[src/rtl/fft_pkg.sv]
// Shared FFT helpers: default widths, output saturation and twiddle ROM generation.
package fft_pkg;

    localparam int unsigned DATA_W_DEF = 16;
    localparam int unsigned TW_W_DEF   = 16;

    // Fixed-point fraction bits used while evaluating sin/cos at elaboration.
    localparam int unsigned ROM_FRAC = 28;
    // pi in Q(ROM_FRAC).
    localparam longint      PI_Q     = 64'sd843314857;

    // Clamp x to the signed range of a w-bit word.
    function automatic longint sat_fn(input longint x, input int unsigned w);
        longint hi;
        longint lo;
        hi = (longint'(1) <<< (w - 1)) - 1;
        lo = -(longint'(1) <<< (w - 1));
        if (x > hi) begin
            return hi;
        end
        if (x < lo) begin
            return lo;
        end
        return x;
    endfunction

    // Twiddle coefficient for index k of an N=2^log2n FFT, Q1.(tw_w-2),
    // re = round(cos(2*pi*k/N)), im = round(-sin(2*pi*k/N)), ties away from zero.
    // Angles above pi/2 fold back into the first quadrant so the Taylor series
    // converges quickly and the fixed-point products stay inside 64 bits.
    function automatic longint tw_coef(input int unsigned k, input int unsigned log2n,
                                       input int unsigned tw_w, input bit is_im);
        int unsigned quarter;
        int unsigned kk;
        bit          neg_cos;
        longint      x;
        longint      x2;
        longint      t;
        longint      s;
        longint      c;
        longint      v;
        longint      r;
        quarter = 32'd1 << (log2n - 2);
        neg_cos = (k > quarter);
        kk      = neg_cos ? ((32'd1 << (log2n - 1)) - k) : k;
        x       = (PI_Q * longint'(kk)) >>> (log2n - 1);
        x2      = (x * x) >>> ROM_FRAC;
        t = x;
        s = x;
        for (int n = 1; n <= 12; n++) begin
            t = -((t * x2) >>> ROM_FRAC) / longint'((2 * n) * (2 * n + 1));
            s = s + t;
        end
        t = longint'(1) <<< ROM_FRAC;
        c = t;
        for (int n = 1; n <= 12; n++) begin
            t = -((t * x2) >>> ROM_FRAC) / longint'((2 * n - 1) * (2 * n));
            c = c + t;
        end
        v = is_im ? -s : (neg_cos ? -c : c);
        if (v >= 0) begin
            r = ((v <<< (tw_w - 2)) + (longint'(1) <<< (ROM_FRAC - 1))) >>> ROM_FRAC;
        end else begin
            r = -((((-v) <<< (tw_w - 2)) + (longint'(1) <<< (ROM_FRAC - 1))) >>> ROM_FRAC);
        end
        return r;
    endfunction

endpackage

[src/rtl/twiddle_rom.sv]
// Twiddle factor ROM: contents fixed at elaboration, registered read with enable.
module twiddle_rom import fft_pkg::*; #(
    parameter int unsigned LOG2N = 3,
    parameter int unsigned TW_W  = TW_W_DEF
) (
    input  logic                   clk,
    input  logic                   rst,
    input  logic                   en,
    input  logic [LOG2N-2:0]       k,
    output logic signed [TW_W-1:0] w_re,
    output logic signed [TW_W-1:0] w_im
);

    localparam int unsigned DEPTH = 1 << (LOG2N - 1);

    logic signed [TW_W-1:0] rom_re [DEPTH];
    logic signed [TW_W-1:0] rom_im [DEPTH];
    logic signed [TW_W-1:0] w_re_q, w_re_d;
    logic signed [TW_W-1:0] w_im_q, w_im_d;

    for (genvar i = 0; i < DEPTH; i++) begin : g_rom
        localparam logic signed [TW_W-1:0] RE = TW_W'(tw_coef(i, LOG2N, TW_W, 1'b0));
        localparam logic signed [TW_W-1:0] IM = TW_W'(tw_coef(i, LOG2N, TW_W, 1'b1));
        assign rom_re[i] = RE;
        assign rom_im[i] = IM;
    end

    // Read port: load a new coefficient only when the pipeline advances.
    always_comb begin
        w_re_d = w_re_q;
        w_im_d = w_im_q;
        if (en) begin
            w_re_d = rom_re[k];
            w_im_d = rom_im[k];
        end
    end

    // Read register.
    always_ff @(posedge clk) begin
        if (rst) begin
            w_re_q <= '0;
            w_im_q <= '0;
        end else begin
            w_re_q <= w_re_d;
            w_im_q <= w_im_d;
        end
    end

    assign w_re = w_re_q;
    assign w_im = w_im_q;

endmodule

[src/rtl/radix2_bfly_pipe.sv]
// Three-stage radix-2 DIT butterfly: out_a = A + W*B, out_b = A - W*B.
module radix2_bfly_pipe import fft_pkg::*; #(
    parameter int unsigned DATA_W = DATA_W_DEF,
    parameter int unsigned LOG2N  = 3,
    parameter int unsigned TW_W   = TW_W_DEF,
    parameter int unsigned SCALE  = 0
) (
    input  logic                     clk,
    input  logic                     rst,
    input  logic                     in_valid,
    output logic                     in_ready,
    input  logic [LOG2N-2:0]         in_k,
    input  logic signed [DATA_W-1:0] in_a_re,
    input  logic signed [DATA_W-1:0] in_a_im,
    input  logic signed [DATA_W-1:0] in_b_re,
    input  logic signed [DATA_W-1:0] in_b_im,
    output logic                     out_valid,
    input  logic                     out_ready,
    output logic signed [DATA_W-1:0] out_a_re,
    output logic signed [DATA_W-1:0] out_a_im,
    output logic signed [DATA_W-1:0] out_b_re,
    output logic signed [DATA_W-1:0] out_b_im,
    output logic                     out_ovf,
    input  logic                     ovf_clr,
    output logic                     ovf_sticky
);

    localparam int unsigned PW  = DATA_W + TW_W + 1;
    localparam int unsigned WBW = DATA_W + 2;
    localparam int unsigned SW  = DATA_W + 3;
    localparam int unsigned SH  = TW_W - 2;
    localparam logic signed [PW-1:0] RND = PW'(1) <<< (SH - 1);

    logic                     v1_q, v1_d, v2_q, v2_d, out_valid_q, out_valid_d;
    logic signed [DATA_W-1:0] a1_re_q, a1_re_d, a1_im_q, a1_im_d;
    logic signed [DATA_W-1:0] b1_re_q, b1_re_d, b1_im_q, b1_im_d;
    logic signed [DATA_W-1:0] a2_re_q, a2_re_d, a2_im_q, a2_im_d;
    logic signed [WBW-1:0]    wb_re_q, wb_re_d, wb_im_q, wb_im_d;
    logic signed [DATA_W-1:0] res_q [4];
    logic signed [DATA_W-1:0] res_d [4];
    logic                     out_ovf_q, out_ovf_d, ovf_sticky_q, ovf_sticky_d;
    logic signed [TW_W-1:0]   w_re, w_im;
    logic                     adv_c;
    logic signed [PW-1:0]     prod_re_c, prod_im_c;
    logic signed [SW-1:0]     lane_c [4];
    logic signed [DATA_W-1:0] sat_c [4];
    logic                     ovf_c;

    // The whole pipeline moves together; it freezes only when a result is held.
    assign adv_c    = out_ready | ~out_valid_q;
    assign in_ready = adv_c;

    twiddle_rom #(
        .LOG2N (LOG2N),
        .TW_W  (TW_W)
    ) u_twiddle_rom (
        .clk  (clk),
        .rst  (rst),
        .en   (adv_c),
        .k    (in_k),
        .w_re (w_re),
        .w_im (w_im)
    );

    // Datapath: full-precision complex multiply (S2) and add/sub, scale, saturate (S3).
    always_comb begin
        logic signed [SW-1:0] scaled;
        longint               sat_l;
        prod_re_c = PW'(b1_re_q) * PW'(w_re) - PW'(b1_im_q) * PW'(w_im);
        prod_im_c = PW'(b1_re_q) * PW'(w_im) + PW'(b1_im_q) * PW'(w_re);
        lane_c[0] = SW'(a2_re_q) + SW'(wb_re_q);
        lane_c[1] = SW'(a2_im_q) + SW'(wb_im_q);
        lane_c[2] = SW'(a2_re_q) - SW'(wb_re_q);
        lane_c[3] = SW'(a2_im_q) - SW'(wb_im_q);
        ovf_c     = 1'b0;
        for (int i = 0; i < 4; i++) begin
            scaled = lane_c[i];
            if (SCALE != 0) begin
                scaled = (lane_c[i] + SW'(1)) >>> 1;
            end
            sat_l    = sat_fn(longint'(scaled), DATA_W);
            sat_c[i] = DATA_W'(sat_l);
            if (sat_l != longint'(scaled)) begin
                ovf_c = 1'b1;
            end
        end
    end

    // Next-state: every stage holds unless the pipeline advances; bubbles leave outputs alone.
    always_comb begin
        v1_d         = v1_q;
        a1_re_d      = a1_re_q;
        a1_im_d      = a1_im_q;
        b1_re_d      = b1_re_q;
        b1_im_d      = b1_im_q;
        v2_d         = v2_q;
        a2_re_d      = a2_re_q;
        a2_im_d      = a2_im_q;
        wb_re_d      = wb_re_q;
        wb_im_d      = wb_im_q;
        out_valid_d  = out_valid_q;
        out_ovf_d    = out_ovf_q;
        res_d        = res_q;
        ovf_sticky_d = ovf_sticky_q | (out_valid_q & out_ready & out_ovf_q);
        if (ovf_clr) begin
            ovf_sticky_d = 1'b0;
        end
        if (adv_c) begin
            v1_d        = in_valid;
            a1_re_d     = in_a_re;
            a1_im_d     = in_a_im;
            b1_re_d     = in_b_re;
            b1_im_d     = in_b_im;
            v2_d        = v1_q;
            a2_re_d     = a1_re_q;
            a2_im_d     = a1_im_q;
            wb_re_d     = WBW'((prod_re_c + RND) >>> SH);
            wb_im_d     = WBW'((prod_im_c + RND) >>> SH);
            out_valid_d = v2_q;
            if (v2_q) begin
                res_d     = sat_c;
                out_ovf_d = ovf_c;
            end
        end
    end

    // Pipeline registers.
    always_ff @(posedge clk) begin
        if (rst) begin
            v1_q         <= 1'b0;
            a1_re_q      <= '0;
            a1_im_q      <= '0;
            b1_re_q      <= '0;
            b1_im_q      <= '0;
            v2_q         <= 1'b0;
            a2_re_q      <= '0;
            a2_im_q      <= '0;
            wb_re_q      <= '0;
            wb_im_q      <= '0;
            out_valid_q  <= 1'b0;
            out_ovf_q    <= 1'b0;
            ovf_sticky_q <= 1'b0;
            for (int i = 0; i < 4; i++) begin
                res_q[i] <= '0;
            end
        end else begin
            v1_q         <= v1_d;
            a1_re_q      <= a1_re_d;
            a1_im_q      <= a1_im_d;
            b1_re_q      <= b1_re_d;
            b1_im_q      <= b1_im_d;
            v2_q         <= v2_d;
            a2_re_q      <= a2_re_d;
            a2_im_q      <= a2_im_d;
            wb_re_q      <= wb_re_d;
            wb_im_q      <= wb_im_d;
            out_valid_q  <= out_valid_d;
            out_ovf_q    <= out_ovf_d;
            ovf_sticky_q <= ovf_sticky_d;
            res_q        <= res_d;
        end
    end

    assign out_valid  = out_valid_q;
    assign out_a_re   = res_q[0];
    assign out_a_im   = res_q[1];
    assign out_b_re   = res_q[2];
    assign out_b_im   = res_q[3];
    assign out_ovf    = out_ovf_q;
    assign ovf_sticky = ovf_sticky_q;

endmodule

[config.mk]
export PLATFORM = ihp-sg13g2
export DESIGN_NAME = radix2_bfly_pipe
export DESIGN_NICKNAME = d
export VERILOG_FILES = /design/src/rtl/fft_pkg.sv /design/src/rtl/twiddle_rom.sv /design/src/rtl/radix2_bfly_pipe.sv
export SDC_FILE = /design/constraint.sdc
export NUM_CORES = 2
export LEC_CHECK = 0
export BUFFER_PORTS_ARGS = -buffer_cell sg13g2_buf_2
export CAP_MARGIN = 5
export CORE_ASPECT_RATIO = 1.75
export CORE_MARGIN = 20
export CORE_UTILIZATION = 61
export DETAILED_ROUTE_END_ITERATION = 16
export HOLD_SLACK_MARGIN = 0.08
export PLACE_DENSITY_LB_ADDON = 0.3
export SYNTH_ARGS = -nofsm -noshare
export SYNTH_HDL_FRONTEND = slang
export SYNTH_SLANG_ARGS = --single-unit
[constraint.sdc]
create_clock -name clk -period 4.71 [get_ports clk]
set_input_delay 0.942 -clock clk [delete_from_list [all_inputs] [get_ports clk]]
set_output_delay 0.942 -clock clk [all_outputs]
set_load 0.02 [all_outputs]
# Word-level counts from Yosys, hierarchy flattened
# Cells that the tools add are included.
# word_totals
regBits	233
inputBits	71
output_inout_bits	68
# op_classes
add_sub_neg	8
mul	4
n_lt_le_gt_ge	9
n_eq_ne	4
mux	38
bitwise	6
reduce_logical	2
# op_table
operator	count
$mux W64	12
$ne A64 B19 Y1	4
$mul A16 B16 Y32	4
$gt A19 B16 Y1 const B	4
$lt A19 B16 Y1 const B	4
$add A32 B15 Y32 const B	2
$bmux W16 S2	2
$mux W16	4
$mux W15	4
$add A16 B18 Y19	2
$sub A16 B18 Y19	2
$add A32 B32 Y32	1
$sub A32 B32 Y32	1
$mux W1	16
$ge A3 B3 Y1 const B	1
$not A2 Y3	1
$and A1 B1 Y1	2
$or A1 B1 Y1	2
$reduce_and A2 Y1	1
$reduce_or A2 Y1	1
$not A1 Y1	1

# Longest topological paths before layout
# depth
ltp_word	11
depth_mapped	51
ltp_nobuf	36

# Modules after synthesis
# From an unflattened synthesis, not the netlist that was laid out.
# unflattened
hier_cells	11593
hier_area_um2	126559.0
# modules_own_cells
mod	instances	cells_each	area_per_inst_um2	seq_area_each_um2
radix2_bfly_pipe	1	11541	125931.2	9846.7
twiddle_rom	1	52	627.8	244.9

# Worst setup path before layout
# OpenSTA, ideal clock, no wires.
# synth_timing
path_kind	register to register
startpoint	register b1_im_q[7]
endpoint	register wb_im_q[14]
arrival_time_ps	4978
required_ps	4585
setup_slack_ps	-393
stages_incl_launch_ff	51
n_path_buf	14
synth_period_minus_slack_ps	5103
path_cell_list	dfrbpq_1 -> buf_16 -> xor2_1 -> buf_8 -> xnor2_1 -> buf_8 -> xnor2_1 -> or3_1 -> buf_2 -> a21o_1 -> buf_4 -> a21o_1 -> buf_4 -> a21oi_2 -> xnor2_1 -> xnor2_1 -> a221oi_1 -> or2_1 -> [... 15 more ...] -> a221oi_1 -> buf_2 -> o21ai_1 -> a21o_2 -> a21o_2 -> buf_8 -> and2_1 -> a21oi_2 -> o21ai_1 -> buf_4 -> nand3_1 -> a22oi_1 -> buf_2 -> a21o_1 -> o21ai_1 -> xnor2_1 -> nand2_2 -> a21oi_2
# synth_between
elab_chain_cells	3
# synth_rtl
item	line	rtl
from (decl)	radix2_bfly_pipe.sv:36	logic signed [DATA_W-1:0] b1_re_q, b1_re_d, b1_im_q, b1_im_d;
from (signal assigned)	radix2_bfly_pipe.sv:151	b1_im_q <= b1_im_d;
$mul A16 B16 Y32	radix2_bfly_pipe.sv:70	prod_im_c = PW'(b1_re_q) * PW'(w_im) + PW'(b1_im_q) * PW'(w_re);
$add A32 B32 Y32	radix2_bfly_pipe.sv:70	
$add A32 B15 Y32	radix2_bfly_pipe.sv:118	wb_im_d = WBW'((prod_im_c + RND) >>> SH);
to (signal assigned)	radix2_bfly_pipe.sv:156	wb_im_q <= wb_im_d;
to (decl)	radix2_bfly_pipe.sv:38	logic signed [WBW-1:0] wb_re_q, wb_re_d, wb_im_q, wb_im_d;
# No other way between the ends.
# A chain may end at the register's enable or synchronous reset.

# Final worst setup path
# layout_timing
startpoint	register b1_im_q[7]
endpoint	register wb_im_q[16]
# The elaborated chain is that of the path after synthesis.

==> summary.txt <==
Total wire length -> 365000 um
Critical-path top delay cell -> o21ai_1
Die Span Y -> 586 um
N_diodes -> 0
Ratio of cells with drive above 1 in the final layout -> 0.0942
Failing checks -> setup timing
Mapped cell area -> 104000 um2
Sequential area share after synthesis -> 0.0970
CP max FO -> 3
Worst slew margin -> 0.763
Number of port buffers -> 138
Synth Flop Type -> dfrbpq_1
Via density -> 6.63
Final hold slack -> 291 ps
Gr usage total -> 0.218
Setup crit start kind -> register
Fillers -> 7990
Max-fanout violation count -> 0
Clk slew on worst S/H paths -> 30 ps
Place WS -> -1400 ps
Sequential Power Share -> 0.141
Post-CTS Hold Buffers -> 0
Worst setup slack after layout -> -1290 ps
DRT Metal2 WL -> 148000 um
Switch share -> 0.443
ANT nets after route -> 0
Crit share post-route -> 1.27
IO Pins -> 139
Rows -> 143
Layout Cells excl Fill -> 12300
Leakage -> 3420 nW
Placed Area -> 124000 um2
Core ar. -> 169000 um2
Tap Cells -> 0
Worst skew pair latency -> 310 ps
Unrepaired setup endpoints after global routing -> yes
Dpl hpwl -> 309000 um
CP max stage delay -> 470 ps
Worst endpoint data arrival time -> 6140 ps
Clock sink total -> 206
CTS tree -> done
Synth unique cells -> 45
Die footprint -> 207000 um2
CP endpoint kind -> register
Antenna violations before repair -> 1
Root buf cell -> buf_16
Status -> finished with violations
P_int -> 11.4 mW
First-pass GRT wire length -> 522000 um
Nets@finish -> 12400
NetSw -> 9.10 mW
Ys Warns -> 1
CTS H-tree lvls -> 2
Slew @ Worst Pin -> 593 ps
Most frequent CP cell -> o21ai_1
DRT iter0 DRCs -> 9865
Fmax -> 0.167 GHz
Final setup fails -> 27
Hold crit path type -> reg2reg
Clock Skews -> 36.7 ps
Routed len/inst -> 29.7 um
Clock power share -> 0.080
TritonCTS buffer count -> 31
Multi-input logic area -> 79400 um2
PD cells -> 160 nW/um2
Final min period -> 6000 ps
Placed Cells -> 12100
Synth Register Bits -> 206
Post-route cell area -> 128000 um2
Syn Area/Cell -> 11.1 um2
Initial Util -> 0.617
Vias in the first global route -> 69500
Req. time, crit path -> 4860 ps
P&R area growth vs syn -> 23.0%
Slew Viols, Final -> 0
Via Count -> 81600
Global placer's final weighted congestion -> 0.679
First-pass detailed-route iteration total -> 6
Fin. Hold Viols -> 0
Reg area -> 10100 um2
Crit path kind -> reg2reg
Largest net degree at the start of global routing -> 9
Final Util -> 0.759
Metal3 routed WL -> 108000 um
Combinational share of power -> 0.779
Residual DRC count -> 0
Syn Inst Count -> 9406
Peak supply drop -> 29600 uV
Wire length on Metal4 -> 107000 um
Clock Path Buffers -> 3
GR Overflow Total -> 0
Maxcap violations -> 0
Die Width -> 352 um
## kinds of logic (layout without fill, tap and decap cells)
logic type,after synthesis,count (layout),share of synthesized area
muxes,80,80,0.0139
and+or+nand+nor,3399,3399,0.266
buffers and inverters,1494,4186,0.146
xor gates and xnor gates,1713,1713,0.239
DFF,206,206,0.0970
AOI/OAI and AO/OA,2513,2513,0.238
other,1,206,0.0000697
## state kept, by name (all words and copies together), names as in the netlist
signal and flops:
wb_im_q 18, wb_re_q 18, a1_im_q 16, a1_re_q 16, a2_im_q 16, a2_re_q 16
b1_im_q 16, b1_re_q 16, out_a_im 16, out_a_re 16, out_b_im 16, out_b_re 16
u_twiddle_rom.w_re 4, out_ovf 1, out_valid 1, ovf_sticky 1, u_twiddle_rom.w_im 1, v1_q 1
v2_q 1
## per-layer routing
| metal | track usage | vias to the layer above | part of all wire |
|---|---|---|---|
| Metal3 | 0.226 | 8820 | 0.30 |
| Metal5 | 0 | - | 0.0045 |
| Metal4 | 0.147 | 383 | 0.29 |
| Metal2 | 0.545 | 35800 | 0.41 |
| Metal1 | - | 36600 | - |
## placed cells by master, fill, tap and decap left out, drive strengths merged, types with 115 or more instances in the layout
cell       n
nor2b    157
o21ai   1079
a21o     224
nor3     153
tiehi    206
xnor2   1272
nand3    181
dfrbpq   206
inv      215
nor2     933
nand2   1316
nand2b   176
xor2     441
a221oi   115
a22oi    230
buf     3971
and2     148
a21oi    865
## power by group through the flow
stage	registers (mW)	clock network (mW)	logic (mW)
2_1_floorplan	2.80	0	8.22
3_3_place_gp	2.89	0	12.7
3_5_place_dp	2.90	0	13.2
4_1_cts	2.89	1.63	14.7
5_1_grt	2.91	1.71	17.2
6_report	2.90	1.64	16.0
## what timing repair did
action                                  in CTS  in global routing
gates resized for setup                    141                177
cloned                                       0                  0
endpoints found under the setup margin      57                 94
setup buffers                              128                102
pin swaps                                  134                206
## through the flow
stage | TNS, ps | total power [mW]
2_1_floorplan | -1110 | 11.0
6_report | -22520 | 20.5
5_1_grt | -30350 | 21.8
4_1_cts | -17530 | 19.2
3_5_place_dp | -23270 | 16.1
3_3_place_gp | -18690 | 15.6
## Yosys cell counts (27+ instances only)
master	n	area share
nand2_1	1305	0.091
xnor2_1	1272	0.18
o21ai_1	1079	0.094
nor2_1	923	0.064
a21oi_1	838	0.073
buf_1	751	0.052
xor2_1	441	0.062
a22oi_1	230	0.024
buf_2	224	0.020
a21o_1	219	0.027
inv_1	207	0.011
dfrbpq_1	206	0.097
nand3_1	181	0.016
nand2b_1	175	0.015
nor2b_1	154	0.013
buf_8	149	0.034
nor3_1	149	0.013
and2_1	147	0.013
buf_4	130	0.018
a221oi_1	115	0.016
or2_1	90	0.0078
mux2_1	80	0.014
and3_1	52	0.0063
nand4_1	43	0.0045
nand3b_1	41	0.0050
nor4_1	37	0.0039
or3_1	34	0.0041
a21oi_2	27	0.0038
## worst max-delay path, delay by kind of cell, from the launching register on
kind / cells / cell delay (ps)
AOI/OAI and AO/OA: 25 / 3380
xor gates and xnor gates: 7 / 1160
buffers and inverters: 5 / 650
and+or+nand+nor: 4 / 430
DFF: 1 / 200
## path summary, 6_finish.rpt
path	start	endpoint	slack, ps	cells past startpoint
worst max-delay path	b1_im_q[7]$_SDFFE_PP0P_	wb_im_q[16]$_SDFFE_PP0P_	-1290	41
worst min-delay path	out_a_re[0]$_SDFFE_PP0P_	out_a_re[0]$_SDFFE_PP0P_	290	2
worst max register to register	b1_im_q[7]$_SDFFE_PP0P_	wb_im_q[16]$_SDFFE_PP0P_	-1290	41
worst min register to register	out_a_re[0]$_SDFFE_PP0P_	out_a_re[0]$_SDFFE_PP0P_	290	2
## area by class of cell
type / count / area share
inverter: 214 / 0.00929
timing repair buffer: 3938 / 0.268
sequential: 206 / 0.0790
clock inverter: 1 / 0.0000567
tie: 206 / 0.0117
multi-input combinational: 7705 / 0.620
clock buffer: 33 / 0.0117
No activity file was read; power rests on OpenSTA's default activity.
